### src/rtl/interboard_pkg.sv
// Shared definitions for the interboard transmit queue: message field widths,
// the packed message layout, FSM state encoding and pack/unpack helpers.
package interboard_pkg;

    localparam int DIR_W  = 1;
    localparam int BX_W   = 5;
    localparam int BY_W   = 3;
    localparam int MT_W   = 4;
    localparam int CARD_W = 6;
    localparam int SL_W   = 3;
    localparam int MSG_W  = DIR_W + BX_W + BY_W + MT_W + CARD_W + SL_W;

    // Field order matches the wire packing, MSB first.
    typedef struct packed {
        logic [DIR_W-1:0]  move_dir;
        logic [BX_W-1:0]   block_x;
        logic [BY_W-1:0]   block_y;
        logic [MT_W-1:0]   msg_type;
        logic [CARD_W-1:0] card;
        logic [SL_W-1:0]   sel_len;
    } msg_t;

    typedef enum logic [1:0] {
        ST_IDLE      = 2'd0,
        ST_ISSUE     = 2'd1,
        ST_WAIT_BUSY = 2'd2,
        ST_WAIT_DONE = 2'd3
    } state_t;

    function automatic logic [MSG_W-1:0] pack_msg(input msg_t m);
        return {m.move_dir, m.block_x, m.block_y, m.msg_type, m.card, m.sel_len};
    endfunction

    function automatic msg_t unpack_msg(input logic [MSG_W-1:0] v);
        msg_t m;
        {m.move_dir, m.block_x, m.block_y, m.msg_type, m.card, m.sel_len} = v;
        return m;
    endfunction

endpackage

### src/rtl/interboard_tx_queue_if.sv
// Bundle between GameControl / the communication top (master side) and the
// transmit queue (slave side). DEPTH must match the queue instance.
interface interboard_tx_queue_if
    import interboard_pkg::*;
#(
    parameter int DEPTH = 4
) ();

    logic                   interboard_rst;
    logic                   transmit;
    logic                   inter_ready;

    logic                   push_en;
    logic [DIR_W-1:0]       push_move_dir;
    logic [BX_W-1:0]        push_block_x;
    logic [BY_W-1:0]        push_block_y;
    logic [MT_W-1:0]        push_msg_type;
    logic [CARD_W-1:0]      push_card;
    logic [SL_W-1:0]        push_sel_len;

    logic                   ctrl_en;
    logic [DIR_W-1:0]       ctrl_move_dir;
    logic [BX_W-1:0]        ctrl_block_x;
    logic [BY_W-1:0]        ctrl_block_y;
    logic [MT_W-1:0]        ctrl_msg_type;
    logic [CARD_W-1:0]      ctrl_card;
    logic [SL_W-1:0]        ctrl_sel_len;

    logic [$clog2(DEPTH):0] q_count;
    logic                   q_full;
    logic                   q_empty;
    logic                   overflow;

    modport master (
        output interboard_rst, transmit, inter_ready,
        output push_en, push_move_dir, push_block_x, push_block_y,
        output push_msg_type, push_card, push_sel_len,
        input  ctrl_en, ctrl_move_dir, ctrl_block_x, ctrl_block_y,
        input  ctrl_msg_type, ctrl_card, ctrl_sel_len,
        input  q_count, q_full, q_empty, overflow
    );

    modport slave (
        input  interboard_rst, transmit, inter_ready,
        input  push_en, push_move_dir, push_block_x, push_block_y,
        input  push_msg_type, push_card, push_sel_len,
        output ctrl_en, ctrl_move_dir, ctrl_block_x, ctrl_block_y,
        output ctrl_msg_type, ctrl_card, ctrl_sel_len,
        output q_count, q_full, q_empty, overflow
    );

endinterface

### src/rtl/interboard_msg_fifo.sv
// Synchronous first-word-fall-through FIFO holding queued messages.
// DEPTH must be a power of two (>= 2) so the pointers wrap naturally.
// A push while full is accepted only when a pop happens in the same cycle.
module interboard_msg_fifo #(
    parameter int DEPTH = 4,
    parameter int WIDTH = 22
) (
    input  logic                   clk,
    input  logic                   flush,
    input  logic                   push,
    input  logic                   pop,
    input  logic [WIDTH-1:0]       din,
    output logic [WIDTH-1:0]       dout,
    output logic [$clog2(DEPTH):0] count,
    output logic                   full,
    output logic                   empty
);

    localparam int PTR_W = $clog2(DEPTH);
    localparam int CNT_W = PTR_W + 1;

    logic [WIDTH-1:0] mem_r [DEPTH];
    logic [PTR_W-1:0] wr_ptr_r;
    logic [PTR_W-1:0] rd_ptr_r;
    logic [CNT_W-1:0] count_r;
    logic             full_r;
    logic             empty_r;
    logic             push_ok_s;
    logic             pop_ok_s;

    assign pop_ok_s  = pop & ~empty_r;
    assign push_ok_s = push & (~full_r | pop_ok_s);

    assign dout  = mem_r[rd_ptr_r];
    assign count = count_r;
    assign full  = full_r;
    assign empty = empty_r;

    // Storage write; a flush cycle never stores data.
    always_ff @(posedge clk) begin
        if (push_ok_s && !flush) begin
            mem_r[wr_ptr_r] <= din;
        end
    end

    // Pointers, occupancy and the registered full/empty flags.
    always_ff @(posedge clk) begin
        if (flush) begin
            wr_ptr_r <= {PTR_W{1'b0}};
            rd_ptr_r <= {PTR_W{1'b0}};
            count_r  <= {CNT_W{1'b0}};
            full_r   <= 1'b0;
            empty_r  <= 1'b1;
        end else begin
            if (push_ok_s) begin
                wr_ptr_r <= wr_ptr_r + PTR_W'(1);
            end
            if (pop_ok_s) begin
                rd_ptr_r <= rd_ptr_r + PTR_W'(1);
            end
            case ({push_ok_s, pop_ok_s})
                2'b10: begin
                    count_r <= count_r + CNT_W'(1);
                    full_r  <= (count_r == CNT_W'(DEPTH - 1));
                    empty_r <= 1'b0;
                end
                2'b01: begin
                    count_r <= count_r - CNT_W'(1);
                    full_r  <= 1'b0;
                    empty_r <= (count_r == CNT_W'(1));
                end
                default: begin
                    count_r <= count_r;
                    full_r  <= full_r;
                    empty_r <= empty_r;
                end
            endcase
        end
    end

endmodule

### src/rtl/interboard_tx_queue.sv
// Transmit queue between GameControl and the interboard communication top.
// Messages are buffered in a FIFO and issued one at a time with a single
// ctrl_en strobe; the head entry is popped once the sender has gone busy and
// come back idle, or when it never went busy within BUSY_TIMEOUT cycles.
module interboard_tx_queue
    import interboard_pkg::*;
#(
    parameter int DEPTH        = 4,
    parameter int BUSY_TIMEOUT = 4
) (
    input  logic                 clk,
    input  logic                 rst,
    interboard_tx_queue_if.slave bus
);

    localparam int CNT_W = $clog2(DEPTH) + 1;
    localparam int TO_W  = $clog2(BUSY_TIMEOUT) + 1;
    localparam logic [TO_W-1:0] TO_LAST = TO_W'(BUSY_TIMEOUT - 1);

    logic             rst_s;
    state_t           state_r;
    state_t           state_nx_s;
    logic [TO_W-1:0]  to_cnt_r;
    logic [TO_W-1:0]  to_cnt_nx_s;
    logic             issue_s;
    logic             pop_s;
    logic             drop_s;
    msg_t             push_msg_s;
    logic [MSG_W-1:0] head_s;
    msg_t             ctrl_msg_r;
    logic             ctrl_en_r;
    logic             overflow_r;
    logic [CNT_W-1:0] fifo_count_s;
    logic             fifo_full_s;
    logic             fifo_empty_s;

    // Either board may request a reset; both have identical effect.
    assign rst_s = rst | bus.interboard_rst;

    assign push_msg_s.move_dir = bus.push_move_dir;
    assign push_msg_s.block_x  = bus.push_block_x;
    assign push_msg_s.block_y  = bus.push_block_y;
    assign push_msg_s.msg_type = bus.push_msg_type;
    assign push_msg_s.card     = bus.push_card;
    assign push_msg_s.sel_len  = bus.push_sel_len;

    interboard_msg_fifo #(
        .DEPTH (DEPTH),
        .WIDTH (MSG_W)
    ) u_fifo (
        .clk   (clk),
        .flush (rst_s),
        .push  (bus.push_en),
        .pop   (pop_s),
        .din   (pack_msg(push_msg_s)),
        .dout  (head_s),
        .count (fifo_count_s),
        .full  (fifo_full_s),
        .empty (fifo_empty_s)
    );

    // A push is lost only when the queue is full and nothing leaves this cycle.
    assign drop_s = bus.push_en & fifo_full_s & ~pop_s;

    // Next-state, timeout counter and issue/pop decisions.
    always_comb begin
        state_nx_s  = state_r;
        to_cnt_nx_s = to_cnt_r;
        issue_s     = 1'b0;
        pop_s       = 1'b0;
        case (state_r)
            ST_IDLE: begin
                if (!fifo_empty_s && bus.transmit && bus.inter_ready) begin
                    issue_s    = 1'b1;
                    state_nx_s = ST_ISSUE;
                end else begin
                    state_nx_s = ST_IDLE;
                end
            end
            ST_ISSUE: begin
                to_cnt_nx_s = {TO_W{1'b0}};
                state_nx_s  = ST_WAIT_BUSY;
            end
            ST_WAIT_BUSY: begin
                if (!bus.inter_ready) begin
                    state_nx_s = ST_WAIT_DONE;
                end else if (to_cnt_r == TO_LAST) begin
                    // Sender never went busy: treat the message as consumed.
                    pop_s      = 1'b1;
                    state_nx_s = ST_IDLE;
                end else begin
                    to_cnt_nx_s = to_cnt_r + TO_W'(1);
                end
            end
            ST_WAIT_DONE: begin
                if (bus.inter_ready) begin
                    pop_s      = 1'b1;
                    state_nx_s = ST_IDLE;
                end else begin
                    state_nx_s = ST_WAIT_DONE;
                end
            end
            default: begin
                state_nx_s = ST_IDLE;
            end
        endcase
    end

    // FSM state and timeout counter registers.
    always_ff @(posedge clk) begin
        if (rst_s) begin
            state_r  <= ST_IDLE;
            to_cnt_r <= {TO_W{1'b0}};
        end else begin
            state_r  <= state_nx_s;
            to_cnt_r <= to_cnt_nx_s;
        end
    end

    // Issue strobe and head-of-queue fields, latched only when issuing.
    always_ff @(posedge clk) begin
        if (rst_s) begin
            ctrl_en_r  <= 1'b0;
            ctrl_msg_r <= unpack_msg({MSG_W{1'b0}});
        end else begin
            ctrl_en_r <= issue_s;
            if (issue_s) begin
                ctrl_msg_r <= unpack_msg(head_s);
            end
        end
    end

    // Sticky record of any dropped push.
    always_ff @(posedge clk) begin
        if (rst_s) begin
            overflow_r <= 1'b0;
        end else if (drop_s) begin
            overflow_r <= 1'b1;
        end
    end

    assign bus.ctrl_en       = ctrl_en_r;
    assign bus.ctrl_move_dir = ctrl_msg_r.move_dir;
    assign bus.ctrl_block_x  = ctrl_msg_r.block_x;
    assign bus.ctrl_block_y  = ctrl_msg_r.block_y;
    assign bus.ctrl_msg_type = ctrl_msg_r.msg_type;
    assign bus.ctrl_card     = ctrl_msg_r.card;
    assign bus.ctrl_sel_len  = ctrl_msg_r.sel_len;
    assign bus.q_count       = fifo_count_s;
    assign bus.q_full        = fifo_full_s;
    assign bus.q_empty       = fifo_empty_s;
    assign bus.overflow      = overflow_r;

endmodule

### src/flat_wrapper.sv
// flat-port wrapper written by rule: the top's interface ports become plain ports
module interboard_tx_queue_flat import interboard_pkg::*;
#(
    parameter int DEPTH        = 4,
    parameter int BUSY_TIMEOUT = 4
)
  (clk, rst, bus_interboard_rst, bus_transmit, bus_inter_ready, bus_push_en, bus_push_move_dir, bus_push_block_x, bus_push_block_y, bus_push_msg_type, bus_push_card, bus_push_sel_len, bus_ctrl_en, bus_ctrl_move_dir, bus_ctrl_block_x, bus_ctrl_block_y, bus_ctrl_msg_type, bus_ctrl_card, bus_ctrl_sel_len, bus_q_count, bus_q_full, bus_q_empty, bus_overflow);
  interboard_tx_queue_if #(.DEPTH(DEPTH)) bus_i ();
  input  logic clk;
  input  logic rst;
  input wire logic [$bits(bus_i.interboard_rst)-1:0] bus_interboard_rst;
  input wire logic [$bits(bus_i.transmit)-1:0] bus_transmit;
  input wire logic [$bits(bus_i.inter_ready)-1:0] bus_inter_ready;
  input wire logic [$bits(bus_i.push_en)-1:0] bus_push_en;
  input wire logic [$bits(bus_i.push_move_dir)-1:0] bus_push_move_dir;
  input wire logic [$bits(bus_i.push_block_x)-1:0] bus_push_block_x;
  input wire logic [$bits(bus_i.push_block_y)-1:0] bus_push_block_y;
  input wire logic [$bits(bus_i.push_msg_type)-1:0] bus_push_msg_type;
  input wire logic [$bits(bus_i.push_card)-1:0] bus_push_card;
  input wire logic [$bits(bus_i.push_sel_len)-1:0] bus_push_sel_len;
  output wire logic [$bits(bus_i.ctrl_en)-1:0] bus_ctrl_en;
  output wire logic [$bits(bus_i.ctrl_move_dir)-1:0] bus_ctrl_move_dir;
  output wire logic [$bits(bus_i.ctrl_block_x)-1:0] bus_ctrl_block_x;
  output wire logic [$bits(bus_i.ctrl_block_y)-1:0] bus_ctrl_block_y;
  output wire logic [$bits(bus_i.ctrl_msg_type)-1:0] bus_ctrl_msg_type;
  output wire logic [$bits(bus_i.ctrl_card)-1:0] bus_ctrl_card;
  output wire logic [$bits(bus_i.ctrl_sel_len)-1:0] bus_ctrl_sel_len;
  output wire logic [$bits(bus_i.q_count)-1:0] bus_q_count;
  output wire logic [$bits(bus_i.q_full)-1:0] bus_q_full;
  output wire logic [$bits(bus_i.q_empty)-1:0] bus_q_empty;
  output wire logic [$bits(bus_i.overflow)-1:0] bus_overflow;
  assign bus_i.interboard_rst = bus_interboard_rst;
  assign bus_i.transmit = bus_transmit;
  assign bus_i.inter_ready = bus_inter_ready;
  assign bus_i.push_en = bus_push_en;
  assign bus_i.push_move_dir = bus_push_move_dir;
  assign bus_i.push_block_x = bus_push_block_x;
  assign bus_i.push_block_y = bus_push_block_y;
  assign bus_i.push_msg_type = bus_push_msg_type;
  assign bus_i.push_card = bus_push_card;
  assign bus_i.push_sel_len = bus_push_sel_len;
  assign bus_ctrl_en = bus_i.ctrl_en;
  assign bus_ctrl_move_dir = bus_i.ctrl_move_dir;
  assign bus_ctrl_block_x = bus_i.ctrl_block_x;
  assign bus_ctrl_block_y = bus_i.ctrl_block_y;
  assign bus_ctrl_msg_type = bus_i.ctrl_msg_type;
  assign bus_ctrl_card = bus_i.ctrl_card;
  assign bus_ctrl_sel_len = bus_i.ctrl_sel_len;
  assign bus_q_count = bus_i.q_count;
  assign bus_q_full = bus_i.q_full;
  assign bus_q_empty = bus_i.q_empty;
  assign bus_overflow = bus_i.overflow;
  interboard_tx_queue #(.DEPTH(DEPTH), .BUSY_TIMEOUT(BUSY_TIMEOUT)) u_core (.clk(clk), .rst(rst), .bus(bus_i));
endmodule
### config.mk
export PLATFORM = asap7
export DESIGN_NAME = interboard_tx_queue_flat
export DESIGN_NICKNAME = d
export VERILOG_FILES = /design/src/rtl/interboard_pkg.sv /design/src/rtl/interboard_tx_queue_if.sv /design/src/rtl/interboard_msg_fifo.sv /design/src/rtl/interboard_tx_queue.sv /design/src/flat_wrapper.sv
export SDC_FILE = /design/constraint.sdc
export NUM_CORES = 1
export LEC_CHECK = 0
export BUFFER_PORTS_ARGS = -buffer_cell BUFx2_ASAP7_75t_R
export CAP_MARGIN = 5
export CORE_MARGIN = 1
export CORE_UTILIZATION = 34
export CORNER = TC
export CTS_CLUSTER_SIZE = 40
export DETAILED_ROUTE_END_ITERATION = 10
export PLACE_DENSITY = 0.52
export SYNTH_ARGS = -nofsm -noshare
export SYNTH_HDL_FRONTEND = slang
export SYNTH_SLANG_ARGS = --single-unit
### constraint.sdc
# times in ps, capacitances in fF
create_clock -name clk -period 760 [get_ports clk]
set_clock_uncertainty 10 [all_clocks]
set_input_delay 0 -clock clk [delete_from_list [all_inputs] [get_ports clk]]
set_output_delay 0 -clock clk [all_outputs]
set_load 5 [all_outputs]
==> flow_summary_export.csv, run 1 <==
group,metric,value,unit
timing,max_freq,2.257,GHz
pwr,combPwrFrac,14.6,%
synth,synth_area_leader_cell,"DFFHQNx1",
pwr,p_leak,0.09702,uW
finish,drive_gt1_share,39.20,%
clocking,cts.sinks,126,
die,rows,58,
pwr,internal-power,429.0,uW
global_route,grt_max_degree,50,
clocking,ctsRootBufferMaster,"BUFx4",
critical_path,path_max_fanout,49,
synth,synth_nets,711,
place,dpl.cell_count,805,
place,pre_cts_ws,324.3,ps
critical_path,critPathKind,"flip-flop to flip-flop",
synth,synth_area,84.65,um2
finish,seq_area,36.76,um2
timing,setup_tns,0,ps
synth,ys_seq_area_share,43.40,%
routing,viasPerCell,6.683,
synth,yosys_warnings,1,
finish,area_growth,21.79,%
critical_path,start_kind,"flip-flop",
die,die_w,17.78,um
critical_path,end_kind,"flip-flop",
finish,nets,869,
pwr,peakVddDrop,1.529,mV
critical_path,required,821,ps
timing,rsz0062_at_grt,"false",
routing,drtAntennaViolNets,0,
finish,multi_input_area,38.70,um2
die,dieArea,316.1,um2
timing,fin_crit_sh,58.29,%
global_route,grt_overflow,0,
pwr,power_frac_clock,41.2,%
pwr,total_power,550.6,uW
clocking,cts_tree,"built",
timing,hold_viol,0,
synth,yosys.area.top_type_share,43.40,%
finish,fillerInstances,1306,
clocking,clockBufferDepth,2,
die,initial_core_util,34.40,%
global_route,track_usage,7.447,%
synth,ys_ff_latch,126,
die,core,246.1,um2
clocking,cts_setup_buffers,0,
timing,setup_viol_count_final,0,
clocking,cts.repair.resized,0,
routing,vias,6469,
clocking,clock_latency,86,ps
finish,mostFrequentLayoutCell,"BUFx2",
clocking,ctsHoldBuffers,133,
outcome,status,"complete, no violations",
synth,syn_inst,683,
place,dp.final_hpwl,1150,um
synth,synthTopCellsByArea,"DFFHQNx1 43%, AO21x1 7.9%, OR3x1 6.5%, OA211x2 6.2%, AND3x1 5.6%",
clocking,path_clk_slew,14,ps
pwr,seqPwrFrac,44.2,%
finish,final_cells,968,
routing,remaining_drc_errors,0,
routing,drt_iter0_drc,104,
global_route,grt_pass1_vias,6109,
pwr,powerDensity,5341,nW/um2
place,finalWeightedCongestion,0.5331,
clocking,htreeDepth,4,
critical_path,worstPathArrival,504,ps
die,top_level_ports,57,
finish,post-route-util,41.89,%
worst_hold_path,hold_class,"input pin to flip-flop",
routing,dr_wl_m3,921,um
routing,drt_wl_total,1911,um
finish,antenna_cells,0,
pwr,swShare,22.07,%
timing,slew_violations,0,
synth,ys_types,29,
job,drv_cap,0,
timing,setup_ws,317.0,ps
timing,slew-limit-headroom,21.56,%
routing,routedWlPerCell,1.974,um
routing,m2_length,825,um
timing,fin_crit,443.0,ps
routing,firstDrtPassIters,3,
routing,highest_layer,"M5",
routing,wl_m4,119,um
synth,avgSynthCellArea,0.1239,um2
clocking,cts_buffers,17,
finish,final_cell_mix,"192 x BUFx2, 125 x DFFHQNx1, 104 x INVx1",
die,die_h,17.78,um
timing,tightest_slew,251.0,ps
place,portBuffers,56,
global_route,grt_pass1_wl,3044,um
pwr,p_switching,121.5,uW
## critical path, stage by stage, from the launching register on
cell      delay, ps
DFFHQNx1         75
INVx2            16
AND3x1           55
AO21x2          128
AND2x2           83
AO21x1           33
BUFx2            18
## layer usage
metal  up-vias  track usage (%)
M6           0                0
M3         283            14.80
M1        2613                -
M7           -                0
M4          47            1.741
M2        3526            17.70
M5           0            2.080
## synthesized netlist by cell type
master,n
AND5x1,1
DFFHQNx1,126
INVx1,104
NAND2x1,47
OR4x1,2
AO21x1,76
OR3x1,63
OR2x2,1
NOR2x2,1
BUFx6f,9
OR4x2,1
OA21x2,46
OAI21x1,4
NOR3x1,1
INVx2,1
AO21x2,5
AND4x1,6
AND3x1,54
AOI211x1,2
AND2x2,8
AO221x1,1
AOI21x1,28
OA211x2,45
XNOR2x2,2
BUFx2,38
OAI22x1,1
NAND2x2,1
BUFx3,6
NOR2x1,3
## flip-flops by register name, summed over array words and instances (netlist names)
register,count
u_core.bus.ctrl_en,1
u_core.bus.ctrl_block_x,5
u_core.bus.ctrl_move_dir,1
u_core.bus.ctrl_sel_len,3
u_core.bus.ctrl_block_y,3
u_core.u_fifo.full,1
u_core.u_fifo.empty,1
u_core.bus.ctrl_msg_type,4
u_core.bus.ctrl_card,6
u_core.u_fifo.rd_ptr_r,2
u_core.u_fifo.count,3
u_core.bus.overflow,1
u_core.to_cnt_r,3
u_core.u_fifo.wr_ptr_r,2
u_core.u_fifo.mem_r,88
u_core.state_r,2
## power by group through the flow
| stage | logic (uW) | registers [uW] | clock network, uW |
|---|---|---|---|
| detailed placement | 63.3 | 249 | 0 |
| global placement | 62.7 | 249 | 0 |
| global route | 84.9 | 245 | 235 |
| CTS | 80.3 | 244 | 228 |
| floorplan | 55.0 | 248 | 0 |
| finish | 80.5 | 243 | 227 |
## kinds of logic after synthesis
group           share of synthesized area (%)
flops                                   43.40
buf+inv                                 10.89
xor+xnor                               0.3789
compound gates                          25.37
simple gates                            19.96
## final cells by class
type / instances / area share, %
multi-input combinational: 399 / 37.53
sequential: 126 / 35.65
timing repair buffer: 192 / 13.62
clock buffer: 29 / 5.374
inverter: 105 / 4.469
tap: 116 / 3.281
clock inverter: 1 / 0.07071
## worst paths after layout
path	from	end	slack, ps	cells past startpoint
max	u_core.state_r[1]	u_core.u_fifo.mem_r[1][14]	317	6
min	bus_push_block_x[2]	u_core.u_fifo.mem_r[1][18]	2	6
max reg2reg	u_core.state_r[1]	u_core.u_fifo.mem_r[1][14]	317	6
min reg2reg	u_core.state_r[0]	u_core.state_r[1]	49	1
## stage by stage
step	hold WS [ps]	cell area, um2
3_3_place_gp	19.80	87.79
2_1_floorplan	-1.802	84.65
4_1_cts	0.1034	103.1
6_report	2.457	103.1
3_5_place_dp	20.36	87.79
5_1_grt	1.446	103.1
(Power assumes the default switching activity.)
==> run 2: changes to the inputs <==
--- a/config.mk
+++ b/config.mk
@@ -5,6 +5,7 @@
 export SDC_FILE = /design/constraint.sdc
 export NUM_CORES = 1
 export LEC_CHECK = 0
+export ABC_AREA = 1
 export BUFFER_PORTS_ARGS = -buffer_cell BUFx2_ASAP7_75t_R
 export CAP_MARGIN = 5
 export CORE_MARGIN = 1
@@ -12,7 +13,7 @@
 export CORNER = TC
 export CTS_CLUSTER_SIZE = 40
 export DETAILED_ROUTE_END_ITERATION = 10
-export PLACE_DENSITY = 0.52
+export PLACE_DENSITY = 0.54
 export SYNTH_ARGS = -nofsm -noshare
 export SYNTH_HDL_FRONTEND = slang
 export SYNTH_SLANG_ARGS = --single-unit
==> constraint.sdc (replaced) <==
# times in ps, capacitances in fF
create_clock -name clk -period 360 [get_ports clk]
set_clock_uncertainty 10 [all_clocks]
set_input_delay 0 -clock clk [delete_from_list [all_inputs] [get_ports clk]]
set_output_delay 0 -clock clk [all_outputs]
set_load 5 [all_outputs]
==> run 2 against run 1 <==
Final area up 9.3%. Largest cell class unchanged. Flip-flop and latch count unchanged. Core utilization is 0.61 points higher. Synthesized cell count is 4.4% higher. Routed wire length shrank 0.84%. Critical path type unchanged. Critical endpoint is now u_core.u_fifo.mem_r[0][21].
==> flow_summary_export.csv, run 2 <==
group,metric,value,unit
synth,ys_ff_latch,126,
synth,synth_nets,741,
pwr,peakVddDrop,4.188,mV
routing,vias,6424,
clocking,htreeDepth,4,
die,rows,60,
clocking,path_clk_slew,15,ps
global_route,grt_max_degree,46,
clocking,cts.sinks,126,
synth,synth_ff_type,"DFFHQNx1",
finish,area_growth,23.14,%
finish,drive_gt1_share,30.47,%
critical_path,crit_family,"simple AND/OR/NAND/NOR gates",
place,portBuffers,56,
synth,ys_seq_area_share,40.16,%
routing,routedWlPerCell,1.824,um
critical_path,critPathSlowestCell,"DFFHQNx1",
synth,ys_types,24,
timing,slew_violations,0,
pwr,powerDensity,10450,nW/um2
place,dp.final_hpwl,1173,um
critical_path,path_buf_inv,2,
synth,yosys.area.top_type_share,40.16,%
finish,mostFrequentLayoutCell,"BUFx2",
routing,viasPerCell,6.183,
clocking,ctsRootBufferMaster,"BUFx4",
global_route,grt_pass1_wl,3021,um
timing,tightest_slew,123.2,ps
finish,largest_register,"u_core.u_fifo.mem_r",
synth,synth_area_leader_cell,"DFFHQNx1",
global_route,grt_overflow,0,
die,core,265.1,um2
finish,multi_input_area,42.54,um2
timing,setup_tns,0,ps
finish,nets,935,
clocking,clockBufferDepth,2,
critical_path,worstPathArrival,401,ps
clocking,cts_buffers,17,
timing,setup_viol_count_final,0,
place,finalWeightedCongestion,0.5270,
synth,yosys_warnings,1,
finish,final_cells,1039,
global_route,grt_pass1_vias,6043,
finish,final_cell_mix,"199 x BUFx2, 180 x OAI21x1, 157 x INVx1",
synth,synthTopCellsByArea,"DFFHQNx1 40%, OAI21x1 23%, AO21x1 9.0%, INVx1 7.5%, AOI211x1 4.2%",
critical_path,end_kind,"flip-flop",
job,drv_cap,0,
critical_path,start_kind,"flip-flop",
timing,rsz0062_at_grt,"false",
critical_path,cpMostUsedCell,"NAND2x2",
routing,firstDrtPassIters,4,
critical_path,crit_chain,"NOR2x2 -> NAND2x2 -> AOI21x1 -> NAND2x2 -> NAND2x2 -> NAND3x2 -> BUFx3 -> OAI21x1 -> OAI21x1 -> BUFx2",
synth,synth_area,91.49,um2
pwr,total_power,1177,uW
synth,avgSynthCellArea,0.1283,um2
clocking,cts_tree,"built",
timing,max_freq,2.936,GHz
die,initial_core_util,34.52,%
pwr,p_leak,0.1025,uW
clocking,clock_latency,85,ps
global_route,track_usage,7.017,%
clocking,cts_setup_buffers,0,
outcome,status,"complete, no violations",
routing,drt_wl_total,1895,um
synth,synth_commonest_cells,"180 x OAI21x1, 157 x INVx1, 126 x DFFHQNx1, 94 x AO21x1, 34 x BUFx2",
timing,slew-limit-headroom,61.50,%
critical_path,path_max_fanout,25,
timing,fin_crit,340.7,ps
clocking,ctsHoldBuffers,143,
critical_path,slowest_delay,74,ps
synth,syn_inst,713,
clocking,cts.repair.resized,0,
die,die_h,18.40,um
die,top_level_ports,57,
die,die_w,18.40,um
finish,antenna_cells,0,
place,dpl.cell_count,865,
timing,fin_crit_sh,94.63,%
worst_hold_path,hold_class,"input pin to flip-flop",
critical_path,critPathKind,"flip-flop to flip-flop",
routing,drtAntennaViolNets,0,
timing,hold_viol,0,
finish,largest_register_ffs,88,
synth,yosysMostFrequentCell,"OAI21x1",
critical_path,required,420,ps
die,dieArea,338.7,um2
synth,postSynth.asyncResetShare,0,%
routing,drt_iter0_drc,85,
finish,seq_area,36.74,um2
finish,fillerInstances,1410,
routing,remaining_drc_errors,0,
run 2: cell count changes after synthesis, sizes merged, moves of 7 or more:
cell    change
AO21       +13
OAI21     +176
NAND3       +9
BUF         -7
OR3        -60
AOI21      -21
NOR2       +11
NAND2      -37
AOI211     +20
OA21       -41
AND3       -28
OA211      -44
INV        +55
run 2: logic make-up after synthesis:
family	synth area share, %
compound gates	37.72
buf+inv	13.34
flops	40.16
simple gates	8.781
run 2: worst paths after layout:
check | startpoint | to | slack, ps | depth (start not counted)
max | u_core.to_cnt_r[0] | u_core.u_fifo.mem_r[0][21] | 19 | 10
max reg2reg | u_core.to_cnt_r[0] | u_core.u_fifo.mem_r[0][21] | 19 | 10
min reg2reg | u_core.bus.ctrl_sel_len[1] | u_core.bus.ctrl_sel_len[1] | 48 | 1
min | bus_push_sel_len[1] | u_core.u_fifo.mem_r[1][1] | 3 | 7
run 2: worst min-delay path, cell delays in order:
cell and delay (ps):
BUFx2 15, BUFx2 17, BUFx2 18, BUFx2 18, INVx1 7, BUFx2 23, OAI21x1 10
run 2: layer usage:
layer  GRT usage (%)  vias up  routed length [um]
M7                 0        -                   0
M6                 0        0                   0
M5             2.152        0                  55
M4             1.866       47                 111
M3             13.64      207                 910
M2             16.70     3471                 818
M1                 -     2699                   -
run 2: layout make-up:
cell class | instances | share of cell area (%)
Sequential cell | 126 | 32.61
Clock inverter | 4 | 0.3106
Clock buffer | 27 | 4.905
Inverter | 160 | 6.303
Timing Repair Buffer | 221 | 15.00
Tap cell | 120 | 3.106
Multi-Input combinational cell | 381 | 37.76
run 2: stage by stage:
stage	cell area [um2]	worst slack [ps]	hold slack (ps)	utilization (%)
floorplan	91.49	65.93	8.125	-
global placement	96.36	42.14	29.01	36.35
detailed placement	96.36	39.95	29.16	36.35
CTS	112.7	25.65	0.4496	42.50
global route	112.7	11.23	1.435	42.50
finish	112.7	19.35	3.058	42.50
run 2: report_power, final:
| part | leakage (uW) | switching (uW) | total [uW] | internal (uW) |
|---|---|---|---|---|
| Sequential | 0.0281 | 20.4 | 500 | 480 |
| Clock | 0.00865 | 175 | 496 | 321 |
| Combinational | 0.0658 | 97.5 | 181 | 83.8 |
| Total | 0.102 | 293 | 1180 | 884 |
